[src/rtl/calc_op_sequencer.sv]
// calc_op_sequencer: front-end controller for the two-digit calculator.
// It collects two 2-digit BCD operands from button pulses, computes the
// binary result of the selected operation, and converts that result to
// four BCD digits with a double-dabble converter that does one shift per
// clock. It also drives the sign/error flags and the busy/done handshake.
//
// Build option: define CALC_MUL_EN to enable op 10 (multiply). When it is
// undefined, no multiplier is built and op 10 raises err like op 11. The
// conversion latency is the same in both builds.
//
// state     | meaning
// ----------+------------------------------------------------------------
// S_ENTRY   | operand entry; digits mirror e1..e4, buttons edit or exec
// S_LOAD    | one cycle: compute the binary result, set flags, prime converter
// S_CONVERT | CONV_BITS double-dabble iterations; all buttons ignored
// S_SHOW    | result displayed; btn_exec returns to entry

module calc_op_sequencer #(
   parameter int CONV_BITS = 14,
   parameter int DIGIT_MAX = 9
) (
   input  logic       clk,
   input  logic       reset_n,
   input  logic       btn_inc,
   input  logic       btn_next,
   input  logic       btn_exec,
   input  logic [1:0] op_sel,
   output logic [3:0] digit1,
   output logic [3:0] digit2,
   output logic [3:0] digit3,
   output logic [3:0] digit4,
   output logic [1:0] cursor,
   output logic       neg,
   output logic       err,
   output logic       busy,
   output logic       done
);

   localparam int CW = $clog2(CONV_BITS + 1);

   typedef enum logic [1:0] {
      S_ENTRY   = 2'd0,
      S_LOAD    = 2'd1,
      S_CONVERT = 2'd2,
      S_SHOW    = 2'd3
   } state_t;

   state_t state, state_nxt;

   // e[0] is the most significant entry digit (shown on digit1)
   logic [3:0][3:0]       e;
   logic [1:0]            op;
   logic [CONV_BITS-1:0]  sr;
   logic [15:0]           bcd;
   logic [15:0]           bcd_adj;
   logic [15:0]           bcd_shift;
   logic [15:0]           res;
   logic [CW-1:0]         cnt;
   logic                  tc;

   logic [6:0]            num1;
   logic [6:0]            num2;
   logic [CONV_BITS-1:0]  r_calc;
   logic                  neg_calc;
   logic                  err_calc;

   // Down-counter reaching zero marks the final conversion iteration
   assign tc = (cnt == '0);

   // State register
   always_ff @(posedge clk or negedge reset_n) begin
      if (!reset_n) state <= S_ENTRY;
      else          state <= state_nxt;
   end

   // Next-state decode and busy flag
   always_comb begin
      state_nxt = state;
      busy      = 1'b0;
      case (state)
         S_ENTRY:   if (btn_exec) state_nxt = S_LOAD;
         S_LOAD:    begin
                       busy      = 1'b1;
                       state_nxt = S_CONVERT;
                    end
         S_CONVERT: begin
                       busy = 1'b1;
                       if (tc) state_nxt = S_SHOW;
                    end
         S_SHOW:    if (btn_exec) state_nxt = S_ENTRY;
         default:   state_nxt = S_ENTRY;
      endcase
   end

   // Binary operands from the entry digits
   always_comb begin
      num1 = 7'(e[0]) * 7'd10 + 7'(e[1]);
      num2 = 7'(e[2]) * 7'd10 + 7'(e[3]);
   end

   // Arithmetic on the latched op; subtraction yields magnitude plus sign
   always_comb begin
      r_calc   = '0;
      neg_calc = 1'b0;
      err_calc = 1'b0;
      case (op)
         2'b00: r_calc = CONV_BITS'(num1) + CONV_BITS'(num2);
         2'b01: begin
                   if (num1 >= num2) begin
                      r_calc = CONV_BITS'(num1 - num2);
                   end else begin
                      r_calc   = CONV_BITS'(num2 - num1);
                      neg_calc = 1'b1;
                   end
                end
`ifdef CALC_MUL_EN
         2'b10: r_calc = CONV_BITS'(num1) * CONV_BITS'(num2);
`endif
         default: err_calc = 1'b1;
      endcase
   end

   // Double-dabble step: add 3 to nibbles >= 5, then shift in the next MSB
   always_comb begin
      bcd_adj = bcd;
      for (int i = 0; i < 4; i++) begin
         if (bcd[4*i +: 4] >= 4'd5) bcd_adj[4*i +: 4] = bcd[4*i +: 4] + 4'd3;
      end
      bcd_shift = 16'({bcd_adj, sr[CONV_BITS-1]});
   end

   // Operand entry, result computation, conversion and flag registers
   always_ff @(posedge clk or negedge reset_n) begin
      if (!reset_n) begin
         e      <= '0;
         cursor <= 2'd0;
         op     <= 2'b00;
         sr     <= '0;
         bcd    <= '0;
         res    <= '0;
         cnt    <= '0;
         neg    <= 1'b0;
         err    <= 1'b0;
         done   <= 1'b0;
      end else begin
         done <= 1'b0;
         case (state)
            S_ENTRY: begin
               if (btn_exec) begin
                  op <= op_sel;
               end else if (btn_next) begin
                  cursor <= cursor + 2'd1;
               end else if (btn_inc) begin
                  if (e[cursor] >= 4'(DIGIT_MAX)) e[cursor] <= 4'd0;
                  else                             e[cursor] <= e[cursor] + 4'd1;
               end
            end
            S_LOAD: begin
               sr  <= r_calc;
               neg <= neg_calc;
               err <= err_calc;
               bcd <= '0;
               cnt <= CW'(CONV_BITS - 1);
            end
            S_CONVERT: begin
               sr  <= sr << 1;
               bcd <= bcd_shift;
               if (tc) begin
                  res  <= bcd_shift;
                  done <= 1'b1;
               end else begin
                  cnt <= cnt - 1'b1;
               end
            end
            S_SHOW: begin
               if (btn_exec) begin
                  neg <= 1'b0;
                  err <= 1'b0;
               end
            end
            default: ;
         endcase
      end
   end

   // Display mux: result only in SHOW, otherwise the operand mirror
   always_comb begin
      if (state == S_SHOW) begin
         {digit1, digit2, digit3, digit4} = res;
      end else begin
         digit1 = e[0];
         digit2 = e[1];
         digit3 = e[2];
         digit4 = e[3];
      end
   end

endmodule

[config.mk]
export PLATFORM = ihp-sg13g2
export DESIGN_NAME = calc_op_sequencer
export DESIGN_NICKNAME = d
export VERILOG_FILES = /design/src/rtl/calc_op_sequencer.sv
export SDC_FILE = /design/constraint.sdc
export NUM_CORES = 1
export LEC_CHECK = 0
export ABC_AREA = 1
export BUFFER_PORTS_ARGS = -buffer_cell sg13g2_buf_2
export CAP_MARGIN = 15
export CORE_UTILIZATION = 48
export CTS_CLUSTER_SIZE = 8
export DETAILED_ROUTE_END_ITERATION = 8
export PLACE_DENSITY_LB_ADDON = 0.12
export SLEW_MARGIN = 20
export SYNTH_ARGS = -nofsm -noshare
export SYNTH_HDL_FRONTEND = slang
export SYNTH_SLANG_ARGS = --single-unit
[constraint.sdc]
create_clock -name clk -period 2 [get_ports clk]
set_clock_uncertainty 0.05 [all_clocks]
set_input_delay 0.3 -clock clk [delete_from_list [all_inputs] [get_ports clk]]
set_output_delay 0.3 -clock clk [all_outputs]
set_load 0.1 [all_outputs]
After elaboration in Yosys (flattened, before gate mapping)
Cells that the tools add are included.

storage, ports and cells
  flip-flop bits (word level) = 75
  latch bits = 0
  RAM bits = 0
  memory bits (read-only) = 0
  input port bits = 7
  output and inout port bits = 22
  word-level logic and storage cells = 96
  memories = 0

operators by class
  add/sub/neg operators = 12
  multiply operators = 2
  divide/modulo/power cells = 0
  magnitude comparators = 8
  equal/unequal tests = 8
  shift operators = 0
  mux-type cells = 33
  bitwise operators = 4
  reductions and logical operators = 15

operators with widths
  operator               number
  $pmux W14 S2           2
  $mux W4                10
  $pmux W16 S2           1
  $and A16 B16 Y16       1
  $bwmux W16             1
  $ge A4 B3 Y1 const B   4
  $mux W16               1
  $not A16 Y16           1
  $sub A7 B7 Y8          2
  $add A7 B4 Y7          2
  $mux W14               1
  $add A4 B2 Y4 const B  3
  $mul A4 B3 Y6 const B  2
  $add A7 B7 Y8          1
  $bmux W4 S2            1
  $demux W4 S2           1
  $ne A2 B2 Y1 const B   4
  $pmux W2 S4            1
  $pmux W4 S2            1
  $reduce_and A2 Y1      4
  $ge A7 B7 Y1           1
  $mux W1                7
  $mux W2                3
  $reduce_and A3 Y1      2
  18 further kinds       25

Logic depth before layout (Yosys ltp)
Gate-level depths: netlist (run 1).

  depth after elaboration = 7
  gate-level depth with buffers = 21
  gate-level depth less buffers = 20

Worst setup path before layout (run 1)
Ideal clock, no wire load.

  path type = flip-flop to flip-flop
  start = reg e[0] (netlist bit)
  end = reg sr[5]
  library setup time = 116 ps
  arrival time = 1675 ps
  data required time = 1834 ps
  path slack = 158 ps
  cell stages (with the launch flop) = 20
  path buffers = 1
  period minus slack after synthesis = 1842 ps
  cell sequence = dfrbpq_1 buf_16 nand2_2 o21ai_1 nand2_2 nand2_2 nand2_2 xor2_1 nor2_2 nor2_1 nand2_2 nand3_1 nand2_2 nand2_2 nand3_1 nand3_1 nand3_1 nand2_2 nand2_2 nand2_2

between the ends
  word-level cells in the longest chain between the ends = 6
  elaborated cells on any way between the ends = 9
  those cells by class = add/sub: 4; mul: 1; order compare: 1; mux: 3

RTL lines
  element                                line  source
  start, declared                        51    logic [3:0][3:0] e;
  start signal, assigned by index        155   else e[cursor] <= e[cursor] + 4'd1;
  $mul A4 B3 Y6 *                        97    num1 = 7'(e[0]) * 7'd10 + 7'(e[1]);
  $add A7 B4 Y7 *                        97
  $sub A7 B7 Y8 (tied with other cells)  112   r_calc = CONV_BITS'(num2 - num1);
  $mux W14                               109   if (num1 >= num2) begin
  $pmux W14 S2 *                         106   case (op)
  $pmux W14 S2 *                         147   case (state)
  end signal, assigned                   159   sr <= r_calc;
  end signal, assigned                   166   sr <= sr << 1;
  end, declared                          53    logic [CONV_BITS-1:0] sr;

Every way passes the cells marked *; elsewhere a longest branch is shown, timed or not.
A chain may end at the register's enable or synchronous reset.

Final worst setup path (run 1)
  start = reg e[8] (netlist bit)
  end = reg sr[5]

between the ends
  word-level cells in the longest chain between the ends = 6
  elaborated cells on any way between the ends = 9
  those cells by class = add/sub: 4; mul: 1; order compare: 1; mux: 3

RTL lines
  element                                line  source
  $mul A4 B3 Y6 *                        98    num2 = 7'(e[2]) * 7'd10 + 7'(e[3]);
  $add A7 B4 Y7 *                        98
  $sub A7 B7 Y8 (tied with other cells)  112
  $mux W14                               109
  $pmux W14 S2 *                         106
  $pmux W14 S2 *                         147

Marked as above.

==> results.md, run 1 <==
* Core ar. at 16900 um2
* Post-route minimum period at 2.00 ns
* CTS Sinks at 75
* Outcome: finished, violations left
* Vias in the first global route at 4193
* Final instance area at 9430 um2
* Htree depth at 4
* Via density at 5.76
* DRC Markers at 0
* Max-fanout violation count at 1
* Post-Layout Cell Count at 736
* Nets at 740
* Largest net degree at the start of global routing at 17
* CP Launch Type: flip-flop
* GRT Total Usage at 7.83%
* RSZ-0062 raised after global routing: yes
* Worst Path Required at 2.16 ns
* Initial antenna violation count at 0
* Routed Antenna Nets at 0
* CTS root buffer: buf_4
* Die X-Extent at 167 um
* Hold WC Path Type: input port to flip-flop
* Vias at 4236
* Slew margin rel. at 87.0%
* Global route total overflow at 0
* Post-place instance area at 8730 um2
* Synth warn at 1
* Reg clk slew, reported paths at 0.03 ns
* Gp weighted congestion at 0.479
* Tap cells at 0
* Max Slew Vio Count at 0
* Worst Tran Pin Value at 0.327 ns
* Mapped Avg Cell Area at 13.5 um2
* Number of diodes at 0
* # rows at 34
* Initial Util at 49.5%
* Synth Flop Type: dfrbpq_1
* Arr. time, crit path at 2.16 ns
* Largest cells by area after synthesis: dfrbpq_1 (44%), nand2_1 (11%), o21ai_1 (10%), inv_1 (5.7%), nor2_1 (4.9%)
* Cell variety after synth at 28
* Layout cell share with drive strength beyond 1 at 11.5%
* Post-synthesis sequential area ratio at 43.9%
* Tcrit/Tclk final at 99.9%
* Wire length per cell at 21.8 um
* Critical path type: flip-flop to flip-flop
* Dpl hpwl at 12500 um
* Global-route wire length before repair at 25600 um
* Area growth, synth to finish at 12.7%
* Die Y at 167 um
* Area leader, netlist: dfrbpq_1
* WL final at 16100 um
* IO buf count at 28
* Die ar. at 27900 um2
* Post-CTS Hold Fix Bufs at 0
* Post-synthesis cell area at 8360 um2
* Crit Path Max Fanout at 8
* DRT iter0 DRCs at 225
* FF+latch count, synth at 75
* Violations in the final reports: max-fanout violations
* Syn nets at 628
* CP Capture Type: flip-flop
* MaxCap Viol Count at 0
* Cells after DPL at 683
* Setup violations, final at 0
* Clock Latency Late Sink at 0.33 ns
* List of most frequent post-synthesis cells: nand2_1 (125), o21ai_1 (93), inv_1 (87)
* Post-Synthesis Cells at 621
* Fmax at 501 MHz
* Drt first pass iters at 4
* Longest Clk Path Bufs at 2
* IO Pins at 29
* Count leader, synth: nand2_1
* Final hold violations at 0
* CTS Buf Count at 17
* Top-area cell type share of the netlist area at 43.9%
* TritonCTS clock tree: done
[routing by layer]
metal	GRT usage [%]	up-vias	wire, um
Metal1	-	2267	-
Metal2	20.1	1873	8770
Metal3	12.0	96	6780
Metal4	0.131	0	514
Metal5	0	-	0
[logic make-up after synthesis]
kind of cell	Yosys count	synth area share (%)
AOI/OAI and AO/OA	153	17.2
buffers and inverters	112	9.44
xor gates and xnor gates	34	5.90
DFF	75	43.9
muxes	1	0.217
and+or+nand+nor	246	23.4
[final timing paths]
check / start / to / slack (ns) / cells after the start
worst max-delay path: e[8] / sr[5] / 0.003 / 21
worst min-delay path: op_sel[1] / op[1] / 0.11 / 3
worst max register to register: e[8] / sr[5] / 0.003 / 21
min in group asynchronous: reset_n / sr[10] / 0.16 / 1
worst min register to register: bcd[2] / bcd[2] / 0.24 / 2
max in group asynchronous: reset_n / e[2] / 1.20 / 3
[state kept, by name, summed over array words and instances (netlist names)]
register / count
sr: 14
e: 16
err: 1
done: 1
res: 16
cursor: 2
neg: 1
cnt: 4
op: 2
state: 2
bcd: 16
[cell usage in the layout (no fill, tap or decap), types with 8 or more instances in the layout]
cell / n
nand2_1: 122
buf_1: 86
buf_2: 29
a21oi_1: 39
nand2_2: 23
xnor2_1: 27
buf_8: 17
nand3_1: 19
dfrbpq_1: 67
nor2_1: 54
a22oi_1: 17
nand2b_1: 12
inv_1: 91
dfrbpq_2: 8
o21ai_1: 93
[worst max-delay path: stages (launching register included)]
cell,delay (ns)
dfrbpq_2,0.22
buf_1,0.09
xnor2_1,0.08
nand2b_1,0.11
nand2_2,0.06
nand2_2,0.07
nand2_2,0.05
xor2_1,0.19
nor2_2,0.11
nor2_2,0.07
nand2_2,0.05
nand3_1,0.08
nand2_2,0.12
buf_1,0.10
nand2_2,0.03
nand3_1,0.14
nand2_2,0.05
nand2_1,0.05
nand3_1,0.05
nand2_2,0.05
nand2_2,0.03
nand2_2,0.04
[final cells by class]
class,instances,area (um2)
fillers,1000,7480
multi-input cells,434,3920
flip-flops and latches,75,3690
inverters,89,490
clock inverters,5,27.2
clock buffers,17,392
repair buffers,116,911
[stage by stage]
stage | hold slack [ns] | TNS, ns | setup slack [ns] | utilization [%]
after floorplan | 0.218 | 0 | 0.158 | -
after global placement | 0.229 | 0 | 0.0275 | 51.7
after detailed placement | 0.233 | -0.0330 | -0.0261 | 51.7
after CTS | 0.0986 | 0 | 0.0239 | 54.4
after global routing | 0.0846 | -0.995 | -0.162 | 55.8
final | 0.107 | 0 | 0.00272 | 55.8
[repair_timing]
item                                   CTS  global route
endpoints found under the hold margin    0             0
setup buffers                            5            26
pin swaps                                1            22
gates resized for setup                  2            16
setup endpoints to repair                5             7
Power of run 1 is not shown: default switching activity piles up to over one toggle a cycle in this logic, so the estimate is an artifact.
==> run 2: changes to the inputs <==
--- a/config.mk
+++ b/config.mk
@@ -8,10 +8,11 @@
 export ABC_AREA = 1
 export BUFFER_PORTS_ARGS = -buffer_cell sg13g2_buf_2
 export CAP_MARGIN = 15
-export CORE_UTILIZATION = 48
+export CORE_UTILIZATION = 25
 export CTS_CLUSTER_SIZE = 8
 export DETAILED_ROUTE_END_ITERATION = 8
 export PLACE_DENSITY_LB_ADDON = 0.12
+export REMOVE_ABC_BUFFERS = 1
 export SLEW_MARGIN = 20
 export SYNTH_ARGS = -nofsm -noshare
 export SYNTH_HDL_FRONTEND = slang
==> results.md, run 2 (same netlist as run 1, synthesis figures left out) <==
* Clock Latency Late Sink at 0.30 ns
* Vias at 4409
* MaxCap Viol Count at 0
* CTS Buf Count at 17
* Outcome: finished, violations left
* Longest Clk Path Bufs at 2
* CP Capture Point: sr[2]
* Setup violations, final at 0
* Nets at 775
* RR Startpoint: e[5]
* CP startpoint: e[5]
* Post-CTS Hold Fix Bufs at 0
* WL final at 18300 um
* # rows at 48
* Dpl hpwl at 14200 um
* CP dominant cell by count: nand2_2
* Setup TNS at 0 ns
* Core ar. at 33100 um2
* DRT iter0 DRCs at 254
* Worst Tran Pin Value at 0.404 ns
* Slew margin rel. at 83.9%
* Die X-Extent at 218 um
* CP Capture Type: flip-flop
* Reg2Reg Depth at 19
* Via density at 5.72
* Wire length per cell at 23.8 um
* Max incr delay on CP at 0.22 ns
* Crit Path Max Fanout at 5
* Critical-path cell with the highest stage delay: dfrbpq_2
* Most common cell after layout, fill and taps aside: nand2_1
* Most frequent cells in the layout: nand2_1 (116), buf_1 (107), o21ai_1 (93), inv_1 (91), dfrbpq_1 (72)
* WL Metal4 at 615 um
* DRC Markers at 0
* Gp weighted congestion at 0.475
* WL Metal2 at 9920 um
* Reg2reg setup slack at 0.01 ns
* TritonCTS clock tree: done
* Fmax at 503 MHz
* Metal3 wire len at 7820 um
* Global route total overflow at 0
* Violations in the final reports: max-fanout violations
* Arr. time, crit path at 2.12 ns
* Global-route wire length before repair at 29200 um
* Top flop regs: bcd x16, e x16, res x16
* Number of diodes at 0
* Die ar. at 47500 um2
* Layout cell share with drive strength beyond 1 at 13.4%
* Htree depth at 4
* GRT Total Usage at 5.33%
* Worst-path cell chain: buf_1 > nand2_2 > o21ai_1 > buf_2 > buf_8 > xnor2_1 > nand2_2 > nand2_1 > nand2_1 > nand2_2 > nand2_2 > nand3_1 > nand2_2 > buf_8 > o21ai_1 > xnor2_1 > o21ai_1 > nand2_1 > nand2_1
* Post-route minimum period at 1.99 ns
* R2r endpoint: sr[2]
* CP Launch Type: flip-flop
* Critical path type: flip-flop to flip-flop
* Worst Path Required at 2.13 ns
* Max Slew Vio Count at 0
* Final hold violations at 0
* Vias in the first global route at 4577
* CTS root buffer: buf_8
* Tcrit/Tclk final at 99.4%
* IO buf count at 28
* Routed Antenna Nets at 0
* RSZ-0062 raised after global routing: yes
* Die Y at 218 um
* Max-fanout violation count at 1
* Drt first pass iters at 5
* CTS Sinks at 75
* IO Pins at 29
* Reg clk slew, reported paths at 0.03 ns
* Top sig layer: Metal5
* Filler Cells Inserted at 2287
* Largest net degree at the start of global routing at 17
* Area growth, synth to finish at 21.2%
* Initial Util at 25.3%
* Hold WC Path Type: input port to flip-flop
* Initial antenna violation count at 0
* Tap cells at 0
run 2: changes by cell type in the layout (fill, tap and decap cells not counted), sizes merged:
cell | previous run | this run
buf | 133 | 168
run 2: cell type report:
type	instances	area [um2]	area share, %
multi-input cells	434	3960	39.0
repair buffers	151	1230	12.2
flip-flops and latches	75	3680	36.3
clock inverters	5	27.2	0.269
clock buffers	17	749	7.39
inverters	89	490	4.83
run 2: worst max-delay path: cells and delay by family, from the launching register on:
family | cells | cell delay, ns
DFF | 1 | 0.22
and+or+nand+nor | 10 | 0.64
xor gates and xnor gates | 2 | 0.23
AOI/OAI and AO/OA | 3 | 0.36
buffers and inverters | 4 | 0.39
run 2: worst min-delay path by stage:
stage	from	endpoint	depth (start not counted)
3_5_place_dp	sr[9]	sr[9]	2
5_1_grt	op_sel[1]	op[1]	3
6_report	op_sel[1]	op[1]	3
4_1_cts	op_sel[1]	op[1]	3
2_1_floorplan	bcd[10]	bcd[10]	2
3_3_place_gp	sr[9]	sr[9]	2
run 2: per-stage QoR:
| stage | utilization (%) | cell area, um2 | std cells | hold WS, ns | worst slack [ns] |
|---|---|---|---|---|---|
| finish | 30.6 | 10100 | 771 | 0.138 | 0.0122 |
| global route | 30.6 | 10100 | 771 | 0.0953 | -0.0957 |
| CTS | 29.9 | 9880 | 754 | 0.128 | 0.00302 |
| detailed placement | 26.5 | 8770 | 688 | 0.233 | -0.123 |
| global placement | 26.5 | 8770 | 688 | 0.232 | -0.128 |
| floorplan | - | 8060 | 598 | 0.218 | -0.589 |
run 2: repair_timing:
| item | in CTS | in global routing |
|---|---|---|
| setup buffers | 44 | 35 |
| resized for setup | 4 | 26 |
| setup endpoints to repair | 7 | 7 |
| pin swaps | 5 | 21 |
run 2: per-layer routing:
| metal | track usage (%) | vias to the layer above |
|---|---|---|
| Metal5 | 0 | - |
| Metal4 | 0 | 2 |
| Metal3 | 8.37 | 87 |
| Metal2 | 13.5 | 1971 |
| Metal1 | - | 2349 |
Power of run 2 is left out for the same reason.
==> run 3: changes to the inputs <==
--- a/config.mk
+++ b/config.mk
@@ -5,7 +5,6 @@
 export SDC_FILE = /design/constraint.sdc
 export NUM_CORES = 1
 export LEC_CHECK = 0
-export ABC_AREA = 1
 export BUFFER_PORTS_ARGS = -buffer_cell sg13g2_buf_2
 export CAP_MARGIN = 15
 export CORE_UTILIZATION = 25
@@ -13,7 +12,7 @@
 export DETAILED_ROUTE_END_ITERATION = 8
 export PLACE_DENSITY_LB_ADDON = 0.12
 export REMOVE_ABC_BUFFERS = 1
-export SLEW_MARGIN = 20
+export SLEW_MARGIN = 10
 export SYNTH_ARGS = -nofsm -noshare
 export SYNTH_HDL_FRONTEND = slang
 export SYNTH_SLANG_ARGS = --single-unit
==> results.md, run 3 <==
* Outcome: finished, violations left
* Violations in the final reports: max-fanout violations
* Post-synthesis sequential area ratio at 37.9%
* Synth warn at 1
* Crit Path Max Fanout at 5
* Worst Path Required at 2.13 ns
* DRT iter0 DRCs at 290
* GRT Total Usage at 5.32%
* Number of diodes at 0
* Most frequent cells in the layout: buf_1 (133), nand2_1 (97), o21ai_1 (90), dfrbpq_1 (67), a21oi_1 (63)
* Longest Clk Path Bufs at 2
* Post-synthesis simple-gate area fraction at 21.8%
* IO buf count at 28
* Tap cells at 0
* IO Pins at 29
* CTS root buffer: buf_8
* Final core occ at 31.6%
* TritonCTS clock tree: done
* List of most frequent post-synthesis cells: nand2_1 (97), o21ai_1 (90), dfrbpq_1 (75)
* Tcrit/Tclk final at 97.6%
* Critical-path cell with the highest stage delay: a221oi_1
* Vias at 5171
* Cell variety after synth at 30
* Final hold violations at 0
* VDD IR max at 0.0155 V
* Reg clk slew, reported paths at 0.03 ns
* Max incr delay on CP at 0.22 ns
* Cells after DPL at 794
* Power Density at 935 nW/um2
* MaxCap Viol Count at 0
* CP dominant cell by count: a221oi_1
* # rows at 51
* Post-CTS Hold Fix Bufs at 0
* Wire length per cell at 25.6 um
* Dpl hpwl at 17100 um
* Clock Latency Late Sink at 0.29 ns
* CTS Sinks at 75
* WL Metal4 at 471 um
* Arr. time, crit path at 2.08 ns
* Layout cell share with drive strength beyond 1 at 10.2%
* Htree depth at 4
* Combinational family with the most area after synthesis: simple AND/OR/NAND/NOR gates
* Initial Util at 25.6%
* RR Startpoint: e[14]
* Die X-Extent at 232 um
* Vias in the first global route at 5076
* Area growth, synth to finish at 23.6%
* DRC Markers at 0
* Drt first pass iters at 5
* Top flop regs: bcd x16, e x16, res x16
* FF+latch count, synth at 75
* Post-route minimum period at 1.95 ns
* Largest cells by area after synthesis: dfrbpq_1 (38%), o21ai_1 (8.4%), nand2_1 (7.3%), a21oi_1 (6.6%), mux2_1 (5.6%)
* Max-fanout violation count at 1
* Post-Layout Cell Count at 836
* CP Capture Type: flip-flop
* WL Metal2 at 12000 um
* Nets at 840
* Largest net degree at the start of global routing at 17
* Synth Flop Type: dfrbpq_1
* Slew margin rel. at 82.2%
* WL final at 21400 um
* Area leader, netlist: dfrbpq_1
* Initial antenna violation count at 0
* Count leader, synth: nand2_1
* Routed Antenna Nets at 0
* RSZ-0062 raised after global routing: yes
* Static Leak at 1690 nW
* HP Start: op_sel[1]
* Global-route wire length before repair at 33400 um
* Die Y at 232 um
* Global route total overflow at 0
* Via density at 6.19
* Gp weighted congestion at 0.451
* Metal3 wire len at 9000 um
* Mux cell area share after synthesis at 7.19%
* Core ar. at 37800 um2
* Hold WC Path Type: input port to flip-flop
* Complex-gate fraction of the synthesized area at 20.3%
* Max Slew Vio Count at 0
* Setup violations, final at 0
* Critical path type: flip-flop to flip-flop
* CP startpoint: e[14]
* Post-synthesis cell area at 9690 um2
* Fmax at 512 MHz
* Die ar. at 53800 um2
* Xor/xnor share of the synthesized area at 5.24%
* CP Launch Type: flip-flop
* Top sig layer: Metal5
* Worst Tran Pin Value at 0.446 ns
* Post-Synthesis Cells at 693
* CTS Buf Count at 17
* Mapped Avg Cell Area at 14.0 um2
* Top-area cell type share of the netlist area at 37.9%
* Worst-path cell chain: buf_2 > buf_1 > a21oi_1 > nor2_1 > a221oi_1 > o21ai_1 > a221oi_1 > a21oi_2 > a21o_2 > a221oi_1 > xnor2_1 > a21o_1
* Most common cell after layout, fill and taps aside: buf_1
-- run 3: critical path, delay by kind of cell, from the launching register on --
family	cells	cell delay (ns)
DFF	1	0.20
buffers and inverters	2	0.16
xor gates and xnor gates	1	0.12
AOI/OAI and AO/OA	8	1.23
and+or+nand+nor	1	0.08
-- run 3: final cells by class --
type	count	area [um2]
fillers	2564	25900
flip-flops and latches	75	3690
clock buffers	17	749
repair buffers	179	2000
clock inverters	5	27.2
inverters	31	169
multi-input cells	529	5340
-- run 3: stage by stage --
| stage | setup TNS [ns] | instance area, um2 | power [mW] | hold slack, ns | setup WS, ns |
|---|---|---|---|---|---|
| floorplan | -29.63 | 9120 | 6.99 | 0.213 | -1.23 |
| global placement | 0 | 10900 | 9.25 | 0.227 | 0.0184 |
| finish | 0 | 12000 | 11.2 | 0.146 | 0.0472 |
| global route | -0.487 | 12000 | 12.0 | 0.106 | -0.129 |
| CTS | 0 | 11800 | 11.1 | 0.120 | 0.00102 |
| detailed placement | -0.0954 | 10900 | 9.25 | 0.226 | -0.0430 |
-- run 3: kinds of logic (layout without fill, tap and decap cells) --
logic type / Yosys count / after routing
AO/OA/AOI/OAI: 202 / 202
XOR/XNOR: 35 / 35
buffers and inverters: 89 / 232
flip-flops: 75 / 75
multiplexers: 34 / 34
AND/OR/NAND/NOR: 258 / 258
-- run 3: layer usage --
metal	vias up	track usage, %
Metal3	109	8.11
Metal1	2711	-
Metal4	2	0.0243
Metal5	-	0
Metal2	2349	13.7
-- run 3: worst paths after layout --
kind / depth (start not counted) / slack (ns) / endpoint
max in group asynchronous: 3 / 1.19 / bcd[1]
setup / recovery: 12 / 0.05 / sr[1]
hold / removal: 2 / 0.15 / op[1]
setup reg to reg: 12 / 0.05 / sr[1]
min in group asynchronous: 1 / 0.20 / e[11]
hold reg to reg: 2 / 0.23 / res[7]
-- run 3: power by group --
group / switching [mW] / internal (mW)
Clock: 0.520 / 1.20
Sequential: 0.368 / 2.88
Combinational: 3.49 / 2.73
-- run 3: timing repair --
item | CTS | global route
cloned | 0 | 0
gates resized for setup | 7 | 23
endpoints found under the setup margin | 3 | 16
setup buffers | 7 | 14
pin swaps | 12 | 18
Note: power is estimated with default switching activity, not from simulation.
